===== src/rtl/axi4_lite_mem_bridge.sv =====
// ---------------------------------------------------------------------------
// axi4_lite_mem_bridge
//
// AXI4-lite subordinate that turns each AXI4-lite transaction into exactly one
// access on a simple request/ready word-memory port. Only one transaction is
// in flight at a time. When a read and a write compete in IDLE, the grant
// alternates between them, and a read wins first after reset.
//
// Optional feature (compile-time macro):
//   AXI_MEM_BRIDGE_ALIGN_CHECK_EN
//     Defined   : a misaligned write skips memory and answers bresp=2 (SLVERR).
//                 A misaligned read skips memory and returns rdata=0.
//     Undefined : low address bits are ignored and every access reaches memory.
//
// Parameters
//   ADDR_WIDTH  AXI byte-address width (default 32)
//   DATA_WIDTH  data width, 32 or 64 (default 32)
//
// Ports
//   aclk, aresetn              clock (rising edge) and synchronous active-low reset
//   arvalid/araddr/arready     read address channel
//   rvalid/rdata/rready        read data channel
//   awvalid/awaddr/awready     write address channel
//   wvalid/wdata/wready        write data channel
//   bvalid/bresp/bready        write response (bresp: 0=OKAY, 2=SLVERR)
//   mem_req/mem_we/mem_addr    memory request; mem_addr is a word address
//   mem_wdata/mem_rdata        memory write / read data
//   mem_ready                  the access completes in a cycle with mem_req && mem_ready
// ---------------------------------------------------------------------------
module axi4_lite_mem_bridge #(
    parameter int ADDR_WIDTH = 32,
    parameter int DATA_WIDTH = 32
) (
    input  logic                                         aclk,
    input  logic                                         aresetn,
    // read address / data
    input  logic                                         arvalid,
    input  logic [ADDR_WIDTH-1:0]                        araddr,
    output logic                                         arready,
    output logic                                         rvalid,
    output logic [DATA_WIDTH-1:0]                        rdata,
    input  logic                                         rready,
    // write address / data / response
    input  logic                                         awvalid,
    input  logic [ADDR_WIDTH-1:0]                        awaddr,
    output logic                                         awready,
    input  logic                                         wvalid,
    input  logic [DATA_WIDTH-1:0]                        wdata,
    output logic                                         wready,
    output logic                                         bvalid,
    output logic [2:0]                                   bresp,
    input  logic                                         bready,
    // memory port
    output logic                                         mem_req,
    output logic                                         mem_we,
    output logic [ADDR_WIDTH-$clog2(DATA_WIDTH/8)-1:0]   mem_addr,
    output logic [DATA_WIDTH-1:0]                        mem_wdata,
    input  logic [DATA_WIDTH-1:0]                        mem_rdata,
    input  logic                                         mem_ready
);

    localparam int BOFF = $clog2(DATA_WIDTH/8);
    localparam int MAW  = ADDR_WIDTH - BOFF;

    localparam logic [2:0] RESP_OKAY   = 3'd0;
    localparam logic [2:0] RESP_SLVERR = 3'd2;

    typedef enum logic [2:0] {
        IDLE,
        WR_COLLECT,
        MEM_RD,
        MEM_WR,
        RD_RESP,
        WR_RESP
    } state_t;

    state_t                state_reg;
    logic                  have_aw_reg;
    logic                  have_w_reg;
    logic                  last_rd_reg;
    logic                  aw_bad_reg;
    logic                  rvalid_reg;
    logic                  bvalid_reg;
    logic                  mem_req_reg;
    logic                  mem_we_reg;
    logic [DATA_WIDTH-1:0] rdata_reg;
    logic [DATA_WIDTH-1:0] mem_wdata_reg;
    logic [2:0]            bresp_reg;
    logic [MAW-1:0]        mem_addr_reg;

    // Misalignment flags for the incoming addresses.
`ifdef AXI_MEM_BRIDGE_ALIGN_CHECK_EN
    logic ar_bad;
    logic aw_bad_in;
    assign ar_bad    = |araddr[BOFF-1:0];
    assign aw_bad_in = |awaddr[BOFF-1:0];
`else
    logic ar_bad;
    logic aw_bad_in;
    logic unused_addr_lo;
    assign ar_bad         = 1'b0;
    assign aw_bad_in      = 1'b0;
    // Byte-offset bits carry no meaning without the alignment check.
    assign unused_addr_lo = ^{araddr[BOFF-1:0], awaddr[BOFF-1:0]};
`endif

    // Read wins unless the previous IDLE grant went to a read and a write
    // is also waiting; this gives strict alternation under contention.
    logic rd_sel;
    assign rd_sel = arvalid && !(last_rd_reg && (awvalid || wvalid));

    assign arready = aresetn && (state_reg == IDLE) && rd_sel;
    assign awready = aresetn && (((state_reg == IDLE) && !rd_sel) ||
                                 ((state_reg == WR_COLLECT) && !have_aw_reg));
    assign wready  = aresetn && (((state_reg == IDLE) && !rd_sel) ||
                                 ((state_reg == WR_COLLECT) && !have_w_reg));

    logic ar_hs;
    logic aw_hs;
    logic w_hs;
    assign ar_hs = arvalid && arready;
    assign aw_hs = awvalid && awready;
    assign w_hs  = wvalid  && wready;

    // Misalignment of the write being launched: the address is either
    // arriving this cycle or was captured earlier in WR_COLLECT.
    logic wr_bad;
    assign wr_bad = aw_hs ? aw_bad_in : aw_bad_reg;

    always_ff @(posedge aclk) begin
        if (!aresetn) begin
            state_reg     <= IDLE;
            have_aw_reg   <= 1'b0;
            have_w_reg    <= 1'b0;
            last_rd_reg   <= 1'b0;
            aw_bad_reg    <= 1'b0;
            rvalid_reg    <= 1'b0;
            bvalid_reg    <= 1'b0;
            mem_req_reg   <= 1'b0;
            mem_we_reg    <= 1'b0;
            rdata_reg     <= '0;
            mem_wdata_reg <= '0;
            bresp_reg     <= RESP_OKAY;
            mem_addr_reg  <= '0;
        end else begin
            case (state_reg)
                IDLE: begin
                    if (ar_hs) begin
                        last_rd_reg  <= 1'b1;
                        mem_addr_reg <= araddr[ADDR_WIDTH-1:BOFF];
                        if (ar_bad) begin
                            rdata_reg  <= '0;
                            rvalid_reg <= 1'b1;
                            state_reg  <= RD_RESP;
                        end else begin
                            mem_req_reg <= 1'b1;
                            mem_we_reg  <= 1'b0;
                            state_reg   <= MEM_RD;
                        end
                    end else if (aw_hs || w_hs) begin
                        last_rd_reg <= 1'b0;
                        if (aw_hs) begin
                            mem_addr_reg <= awaddr[ADDR_WIDTH-1:BOFF];
                            aw_bad_reg   <= aw_bad_in;
                        end
                        if (w_hs) begin
                            mem_wdata_reg <= wdata;
                        end
                        if (aw_hs && w_hs) begin
                            if (wr_bad) begin
                                bresp_reg  <= RESP_SLVERR;
                                bvalid_reg <= 1'b1;
                                state_reg  <= WR_RESP;
                            end else begin
                                mem_req_reg <= 1'b1;
                                mem_we_reg  <= 1'b1;
                                state_reg   <= MEM_WR;
                            end
                        end else begin
                            have_aw_reg <= aw_hs;
                            have_w_reg  <= w_hs;
                            state_reg   <= WR_COLLECT;
                        end
                    end
                end

                WR_COLLECT: begin
                    if (aw_hs) begin
                        mem_addr_reg <= awaddr[ADDR_WIDTH-1:BOFF];
                        aw_bad_reg   <= aw_bad_in;
                        have_aw_reg  <= 1'b1;
                    end
                    if (w_hs) begin
                        mem_wdata_reg <= wdata;
                        have_w_reg    <= 1'b1;
                    end
                    if ((have_aw_reg || aw_hs) && (have_w_reg || w_hs)) begin
                        have_aw_reg <= 1'b0;
                        have_w_reg  <= 1'b0;
                        if (wr_bad) begin
                            bresp_reg  <= RESP_SLVERR;
                            bvalid_reg <= 1'b1;
                            state_reg  <= WR_RESP;
                        end else begin
                            mem_req_reg <= 1'b1;
                            mem_we_reg  <= 1'b1;
                            state_reg   <= MEM_WR;
                        end
                    end
                end

                MEM_RD: begin
                    if (mem_ready) begin
                        rdata_reg   <= mem_rdata;
                        mem_req_reg <= 1'b0;
                        rvalid_reg  <= 1'b1;
                        state_reg   <= RD_RESP;
                    end
                end

                MEM_WR: begin
                    if (mem_ready) begin
                        mem_req_reg <= 1'b0;
                        mem_we_reg  <= 1'b0;
                        bresp_reg   <= RESP_OKAY;
                        bvalid_reg  <= 1'b1;
                        state_reg   <= WR_RESP;
                    end
                end

                RD_RESP: begin
                    if (rready) begin
                        rvalid_reg <= 1'b0;
                        state_reg  <= IDLE;
                    end
                end

                WR_RESP: begin
                    if (bready) begin
                        bvalid_reg <= 1'b0;
                        state_reg  <= IDLE;
                    end
                end

                default: begin
                    state_reg <= IDLE;
                end
            endcase
        end
    end

    assign rvalid    = rvalid_reg;
    assign rdata     = rdata_reg;
    assign bvalid    = bvalid_reg;
    assign bresp     = bresp_reg;
    assign mem_req   = mem_req_reg;
    assign mem_we    = mem_we_reg;
    assign mem_addr  = mem_addr_reg;
    assign mem_wdata = mem_wdata_reg;

endmodule


===== config.mk =====
export PLATFORM = asap7
export DESIGN_NAME = axi4_lite_mem_bridge
export DESIGN_NICKNAME = d
export VERILOG_FILES = /design/src/rtl/axi4_lite_mem_bridge.sv
export SDC_FILE = /design/constraint.sdc
export NUM_CORES = 1
export LEC_CHECK = 0
export BUFFER_PORTS_ARGS = -buffer_cell BUFx2_ASAP7_75t_R
export CORE_ASPECT_RATIO = 0.75
export CORE_MARGIN = 1.5
export CORE_UTILIZATION = 46
export CORNER = WC
export DETAILED_ROUTE_END_ITERATION = 10
export GPL_TIMING_DRIVEN = 0
export PLACE_DENSITY = 0.84
export REMOVE_ABC_BUFFERS = 1
export SLEW_MARGIN = 20
export SYNTH_ARGS = -nofsm -noshare
export SYNTH_HDL_FRONTEND = slang
export SYNTH_SLANG_ARGS = --single-unit

===== constraint.sdc =====
# times in ps, capacitances in fF
create_clock -name aclk -period 450 [get_ports aclk]
set_clock_uncertainty 15 [all_clocks]
set_input_delay 90 -clock aclk [delete_from_list [all_inputs] [get_ports aclk]]
set_output_delay 90 -clock aclk [all_outputs]
set_load 2 [all_outputs]

==> results_dict.tcl, run 1 <==
set metrics [dict create \
    fin_util_pct 61.4 \
    io_pins 240 \
    min_path_type "input pin to flop" \
    core-area_um2 166 \
    clkPwrFrac_pct 16.3 \
    p_switching_w 0.000284 \
    syn_to_final_growth_pct 31.4 \
    crit_path_end "wready" \
    cp-end-kind "primary output" \
    worst_pin_slew_ps 111 \
    num_antenna_cells 0 \
    ys.flop_type "DFFHQNx1" \
    cp.required_ps 345 \
    finalWorstSetupSlack_ps -43.2 \
    core.rowCount 41 \
    drtAntennaViolNets 0 \
    drv_cap 0 \
    r2r-start "state_reg[0]$_SDFFE_PN0P_" \
    finalWirelength_mm 2.14 \
    holdWs_ps 20.7 \
    status "complete, but fails checks" \
    cts.path.max_buffers 2 \
    power_density_mw_per_mm2 8470 \
    cts_tree "built" \
    critPathLaunch "state_reg[0]$_SDFFE_PN0P_" \
    grt_start_max_net_pins 40 \
    insertion_delay_ps 98 \
    fin_area_um2 102 \
    placed_cell_area_um2 90.3 \
    die_w_um 18.0 \
    finalHoldViolations 0 \
    leakagePower_nw 1430 \
    ys.warnings.count 1 \
    final_common_cell "BUFx2" \
    die_h_um 14.2 \
    ff2ff_path_depth 10 \
    syn_area_um2 77.4 \
    cts.reportedPaths.clkPinSlew_ps 45 \
    finalCritPeriodShare_pct 110 \
    syn_inst 659 \
    vias_per_cell 6.68 \
    numClockSinks 106 \
    setup_viol 69 \
    violations "negative setup slack" \
    yosysUniqueCellTypes 34 \
    vias 6552 \
    grt_use_total_pct 9.50 \
    grt_overflow 0 \
    grt_pass1_wl_mm 3.11 \
    dr.pass1.iters 4 \
    rrSetupSlack_ps -37 \
    timing.final.crit_period_ps 493 \
    path_max_fanout 5 \
    root_buffer "BUFx4" \
    dieArea_um2 256 \
    htree_num_levels 3 \
    critical_path_arrival_ps 388 \
    seq_area_frac_synth_pct 39.9 \
    crit_type "flop to primary output" \
    synth_seq_cells 106 \
    grt_pass1_vias 5941 \
    switching_share_pct 32.9 \
    intPower_w 0.000577 \
    hold_path.startpoint "mem_rdata[4]" \
    fmax_mhz 2030 \
    cts-buffers-inserted 9 \
    share_comb_of_total_power_pct 46.7 \
    io_buffers 233 \
    drtIter0Drc 146 \
    drc 0 \
    seqPwrFrac_pct 37.0 \
    globalplace.congestion 0.560 \
    critPathLaunchType "flop" \
    drv_slew 0 \
    wire_per_inst_um 2.18 \
    ir_drop_v 0.00329 \
    synth_area_per_cell_um2 0.117 \
    layout-drive-gt1-share_pct 54.3 \
    reg2reg_to "mem_req$_SDFFE_PN0P_" \
    layout_common_cells "295 x BUFx2, 103 x DFFHQNx1, 102 x INVx1" \
    relSlewSlack_pct 65.4 \
    async_flop_share_pct 0 \
    dp_hpwl_mm 1.41 \
    finalNetCount 1031 \
    initial_utilization_pct 46.8 \
    rsz0062_at_grt "true" \
]
[routing by layer]
layer / track usage (%) / up-vias / routed length (um)
M1: - / 2573 / -
M2: 21.5 / 3307 / 779
M3: 15.8 / 565 / 859
M4: 6.76 / 107 / 380
M5: 3.22 / 0 / 119
M6: 0 / 0 / 0
M7: 0 / - / 0
[worst max-delay path: stages, from the launching register on]
cell and delay (ps):
DFFHQNx2 105, BUFx6f 34, NAND2x2 11, AO21x2 47, OA211x2 62, BUFx6f 30
[power groups by stage]
stage	sequential (W)	combinational [W]	clock (W)
detailed placement	0.000335	0.000324	0
CTS	0.000319	0.000366	0.000142
global placement	0.000334	0.000319	0
global route	0.000321	0.000421	0.000148
floorplan	0.000331	0.000229	0
finish	0.000319	0.000403	0.000140
[Yosys cell counts, types with 2 or more instances]
cell / number / area, um2
BUFx6f: 3 / 0.437
DFFHQNx1: 106 / 30.9
AND2x2: 7 / 0.612
AND4x1: 4 / 0.408
AO32x1: 4 / 0.467
AOI21x1: 3 / 0.350
AOI211x1: 4 / 0.700
OR4x1: 4 / 0.408
AND3x1: 64 / 5.60
NAND2x2: 2 / 0.292
OR2x2: 30 / 2.62
NAND2x1: 44 / 3.85
AO221x1: 2 / 0.292
OA21x2: 7 / 0.714
AND3x4: 2 / 0.408
OA211x2: 66 / 7.70
NOR2x1: 2 / 0.175
OR3x1: 2 / 0.175
OAI21x1: 6 / 0.700
BUFx3: 21 / 1.84
INVx1: 104 / 4.55
AND2x4: 2 / 0.292
BUFx2: 90 / 6.56
AO21x1: 70 / 6.12
[cell families after synthesis]
family / share of synthesized area, %
AOI/OAI and AO/OA: 23.1
DFF: 39.9
buffers and inverters: 17.6
and+or+nand+nor: 19.3
other: 0.0565
[area by class of cell]
type / instances / area (um2)
clock buffers: 13 / 1.94
clock inverters: 2 / 0.175
fillers: 792 / 63.9
inverters: 106 / 4.86
multi-input cells: 337 / 34.3
flip-flops and latches: 106 / 31.0
well taps: 82 / 2.39
tie cells: 2 / 0.0875
repair buffers: 332 / 27.0
repair inverters: 1 / 0.0583
[how the worst min path moves through the flow]
stage / to / cells after the start
2_1_floorplan: bresp[1]$_SDFFE_PN0P_ / 1
3_3_place_gp: bresp[1]$_SDFFE_PN0P_ / 1
3_5_place_dp: bresp[1]$_SDFFE_PN0P_ / 1
4_1_cts: mem_wdata[18]$_SDFFE_PN0P_ / 2
5_1_grt: rdata[4]$_SDFFE_PN0P_ / 2
6_report: rdata[4]$_SDFFE_PN0P_ / 2
[through the flow]
stage | power, W | cells | worst slack, ps | TNS [ps]
floorplan | 0.000560 | 545 | -212 | -13061
global placement | 0.000653 | 860 | -537 | -35464
detailed placement | 0.000659 | 875 | -187 | -11519
CTS | 0.000827 | 930 | -53.4 | -583
global route | 0.000891 | 981 | -59.2 | -1800
finish | 0.000862 | 981 | -43.2 | -1052
[what timing repair did]
action	CTS	global route
pin swaps	10	18
cloned	5	2
hold buffers	10	22
endpoints found under the hold margin	10	22
gates resized for setup	31	28
setup buffers	26	28
endpoints found under the setup margin	96	57
Power figures use the tool's default switching activity.
==> run 2, diff against run 1 <==
Settings changed: HOLD_SLACK_MARGIN from default to 15.0, REMOVE_ABC_BUFFERS 1 to default.
==> run 2 against run 1 <==
  * Worst setup slack lost 22 ps
  * Combinational power grew 4%
  * The flow still finishes with violations (negative setup slack)
  * Flip-flop and latch count is the same
  * Maximum frequency shrank 4.3%
  * Largest power group unchanged
  * Power grew 3.8%
  * Final cell count grew 7.5%
  * Count of clock-buffer cells in the layout is the same
  * Clock power grew 12%
  * Worst hold slack gained 1.7 ps
==> results_dict.tcl, run 2 (synthesized netlist as in run 1, its figures left out) <==
set metrics [dict create \
    ir_drop_v 0.00378 \
    critical_path_arrival_ps 411 \
    leakagePower_nw 1540 \
    cp_common_cell "BUFx6f" \
    rsz0062_at_grt "true" \
    drv_cap 0 \
    cts_tree "built" \
    regArea_um2 30.9 \
    drtIter0Drc 140 \
    finalWorstSetupSlack_ps -65.6 \
    grt_overflow 0 \
    finalCritPeriodShare_pct 115 \
    core-area_um2 166 \
    core.rowCount 41 \
    holdWs_ps 22.4 \
    hold_depth 3 \
    intPower_w 0.000604 \
    vias_per_cell 6.48 \
    reg2reg_to "mem_req$_SDFFE_PN0P_" \
    ff2ff_path_depth 11 \
    path_max_fanout 3 \
    finalWirelength_mm 2.10 \
    placed_cell_area_um2 96.8 \
    share_comb_of_total_power_pct 46.9 \
    violations "negative setup slack" \
    setup_viol 106 \
    grt_use_total_pct 9.44 \
    clkPwrFrac_pct 17.5 \
    worst_pin_slew_ps 104 \
    cp-end-kind "primary output" \
    timing.final.crit_period_ps 516 \
    dp.cells 974 \
    globalplace.congestion 0.559 \
    dr.pass1.iters 4 \
    fin_area_um2 106 \
    crit_path_max_incr_delay_ps 88 \
    initial_utilization_pct 46.8 \
    status "complete, but fails checks" \
    grt_start_max_net_pins 19 \
    drtAntennaViolNets 0 \
    dieArea_um2 256 \
    wire_per_inst_um 1.99 \
    seqPwrFrac_pct 35.5 \
    switching_share_pct 32.3 \
    num_antenna_cells 0 \
    grt_pass1_wl_mm 3.09 \
    fin_util_pct 64.2 \
    p_switching_w 0.000289 \
    relSlewSlack_pct 67.6 \
    fillers 882 \
    dp_hpwl_mm 1.55 \
    cts.path.max_buffers 2 \
    insertion_delay_ps 102 \
    layout-drive-gt1-share_pct 56.7 \
    rrSetupSlack_ps -56 \
    htree_num_levels 3 \
    cp.required_ps 345 \
    vias 6833 \
    multi_input_area_um2 33.3 \
    power_density_mw_per_mm2 8420 \
    die_h_um 14.2 \
    syn_to_final_growth_pct 37.3 \
    grt_pass1_vias 6312 \
    cts-buffers-inserted 9 \
    io_pins 240 \
    crit_chain "BUFx3 > NAND2x1 > AO21x2 > BUFx6f > BUFx12f > OA211x2 > BUFx6f" \
    critPathLaunchType "flop" \
    layout_common_cells "360 x BUFx2, 106 x DFFHQNx1, 103 x INVx1" \
    finalHoldViolations 0 \
    io_buffers 232 \
    drc 0 \
    final_common_cell "BUFx2" \
    root_buffer "BUFx4" \
    cpMaxStageDelayCell "DFFHQNx1" \
    min_path_type "input pin to flop" \
    r2r-start "state_reg[0]$_SDFFE_PN0P_" \
    drv_slew 0 \
    die_w_um 18.0 \
    hold_path.startpoint "wdata[26]" \
    fmax_mhz 1940 \
    numClockSinks 106 \
    finalNetCount 1104 \
    hold_end "mem_wdata[26]$_SDFFE_PN0P_" \
    crit_type "flop to primary output" \
    tns_ps -3395 \
    cts.reportedPaths.clkPinSlew_ps 52 \
    fin_cells 1055 \
]
run 2: metrics by stage:
step	worst slack, ps	total power [W]
after global placement	-71.8	0.000698
after floorplan	4.64	0.000608
after global routing	-79.0	0.000923
final	-65.6	0.000895
after detailed placement	-72.2	0.000701
after CTS	-85.2	0.000880
run 2: per-layer routing:
layer | share of wire [%] | GRT usage (%) | wire, um
M5 | 7.1 | 3.81 | 149
M7 | 0 | 0 | 0
M2 | 36 | 21.0 | 764
M3 | 40 | 16.5 | 844
M4 | 16 | 5.51 | 338
M6 | 0 | 0 | 0
run 2: worst max path at each step:
stage	slack [ps]	depth (start not counted)	start	to
6_report	-66	7	state_reg[0]$_SDFFE_PN0P_	awready
5_1_grt	-79	7	state_reg[0]$_SDFFE_PN0P_	awready
4_1_cts	-85	7	state_reg[0]$_SDFFE_PN0P_	awready
3_5_place_dp	-72	8	awvalid	awready
3_3_place_gp	-72	8	wvalid	wready
2_1_floorplan	5	6	awvalid	awready
run 2: power groups by stage:
stage	combinational [W]	clock [W]	sequential (W)
after floorplan	0.000282	0	0.000326
final	0.000420	0.000157	0.000318
after global routing	0.000439	0.000164	0.000320
after CTS	0.000404	0.000158	0.000318
after global placement	0.000370	0	0.000328
after detailed placement	0.000372	0	0.000329
run 2: worst max-delay path, delay by kind of cell, from the launching register on:
family	cells	cell delay, ps
buffers and inverters	4	114
AOI/OAI and AO/OA	2	95
DFF	1	88
and+or+nand+nor	1	12
run 2: cell type report:
class	instances	area share, %
inverter	106	4.44
tap	82	2.25
multi-input combinational	333	31.4
clock inverter	3	0.549
timing repair buffer	298	20.9
sequential	106	29.1
buffer	112	9.31
clock buffer	13	1.99
tie	2	0.0823
run 2: repair_timing:
action,in CTS,in global routing
hold buffers,32,1
setup buffers,15,14
gates cloned,3,3
pin swaps,4,3
hold endpoints to repair,32,1
setup endpoints to repair,32,104
gates resized for setup,45,20
==> run 3, diff against run 2 <==
Settings changed: PLACE_DENSITY 0.84 to 0.85.
==> run 3 against run 2 <==
  * The run still ends with negative setup slack unresolved
  * Count of clock-buffer cells in the layout is the same
  * First-iteration DRC count shrank 0.71%
  * Power shrank 0.44%
  * Largest power group unchanged
==> results_dict.tcl, run 3 (synthesized netlist as in run 1, its figures left out) <==
set metrics [dict create \
    grt_use_total_pct 9.64 \
    dp.cells 974 \
    tns_ps -91.2 \
    holdWs_ps 28.0 \
    fin_cells 1044 \
    vias_per_cell 6.52 \
    path_max_fanout 3 \
    initial_utilization_pct 46.8 \
    layout_common_cells "348 x BUFx2, 106 x DFFHQNx1, 101 x INVx1" \
    leakagePower_nw 1540 \
    numClockSinks 106 \
    finalWorstSetupSlack_ps -38.3 \
    grt_overflow 0 \
    finalCritPeriodShare_pct 109 \
    root_buffer "BUFx4" \
    drtIter0Drc 139 \
    cts_tree "built" \
    ir_drop_v 0.00358 \
    core-area_um2 166 \
    finalNetCount 1095 \
    critPathLaunchType "flop" \
    num_antenna_cells 0 \
    vias 6808 \
    wire_per_inst_um 2.06 \
    drv_cap 0 \
    dieArea_um2 256 \
    regArea_um2 30.9 \
    pre_cts_slack_ps -76.5 \
    min_path_type "input pin to flop" \
    die_w_um 18.0 \
    drtAntennaViolNets 0 \
    rsz0062_at_grt "true" \
    drv_slew 0 \
    grt_pass1_vias 6332 \
    violations "negative setup slack" \
    globalplace.congestion 0.567 \
    io_buffers 232 \
    crit_type "flop to primary output" \
    relSlewSlack_pct 68.0 \
    cts-buffers-inserted 9 \
    core.rowCount 41 \
    dp_hpwl_mm 1.56 \
    cts.reportedPaths.clkPinSlew_ps 48 \
    cts.path.max_buffers 2 \
    drc 0 \
    fillers 911 \
    status "complete, but fails checks" \
    finalWirelength_mm 2.15 \
    htree_num_levels 3 \
    cp.required_ps 345 \
    power_density_mw_per_mm2 8380 \
    dr.pass1.iters 4 \
    grt_start_max_net_pins 17 \
    cp-end-kind "primary output" \
    timing.final.crit_period_ps 488 \
    final_common_cell "BUFx2" \
    multi_input_area_um2 33.3 \
    grt_pass1_wl_mm 3.14 \
    critical_path_arrival_ps 383 \
    syn_to_final_growth_pct 37.3 \
    layout-drive-gt1-share_pct 56.7 \
    die_h_um 14.2 \
    finalHoldViolations 0 \
    io_pins 240 \
    setup_viol 3 \
    fmax_mhz 2050 \
    worst_pin_slew_ps 102 \
    insertion_delay_ps 99 \
]
-- run 3: cell count changes in the layout (fill, tap and decap cells not counted), sizes merged --
cell / delta
INV: -2
NAND2: -1
BUF: -8
-- run 3: stage by stage --
stage	utilization (%)	cell area [um2]	power [W]
floorplan	-	77.5	0.000608
global placement	58.4	96.8	0.000698
detailed placement	58.4	96.8	0.000702
CTS	62.6	104	0.000865
global route	64.2	106	0.000920
finish	64.2	106	0.000891
-- run 3: what timing repair did --
item                                    4_1_cts  5_1_grt
gates cloned                                  2        7
resized for setup                            42       63
setup buffers                                11       27
endpoints found under the setup margin       32       99
pin swaps                                     3       52
hold buffers                                 32        1
hold endpoints to repair                     32        1
-- run 3: layout make-up --
cell class	count	share of cell area (%)
Timing Repair Buffer	311	22.5
Clock inverter	1	0.302
Inverter	106	4.55
Clock buffer	13	1.95
Multi-Input combinational cell	332	31.3
Buffer	91	7.94
Sequential cell	106	29.1
Tie cell	2	0.0823
Tap cell	82	2.25
-- run 3: final timing paths --
kind | from | to | slack [ps] | cells past startpoint
worst max-delay path | state_reg[0]$_SDFFE_PN0P_ | awready | -38 | 5
worst min-delay path | wdata[22] | mem_wdata[22]$_SDFFE_PN0P_ | 28 | 3
worst max register to register | state_reg[0]$_SDFFE_PN0P_ | mem_addr[13]$_SDFFE_PN0P_ | 2 | 9
worst min register to register | bresp[1]$_SDFFE_PN0P_ | bresp[1]$_SDFFE_PN0P_ | 63 | 1
-- run 3: routing by layer --
metal,global-route usage (%),wire length [um]
M6,0,0
M7,0,0
M5,3.43,131
M4,5.06,296
M2,22.2,837
M3,17.0,885
-- run 3: worst max-delay path, stage by stage (launching register included) --
cell and delay [ps]:
DFFHQNx1 101, NAND2x1 20, AO21x2 51, BUFx12f 31, OA211x2 54, BUFx6f 30
-- run 3: power breakdown --
part	switching [W]	internal, W
clock	0.0000711	0.0000735
sequential	0.0000191	0.000299
combinational	0.000195	0.000232
total	0.000285	0.000605
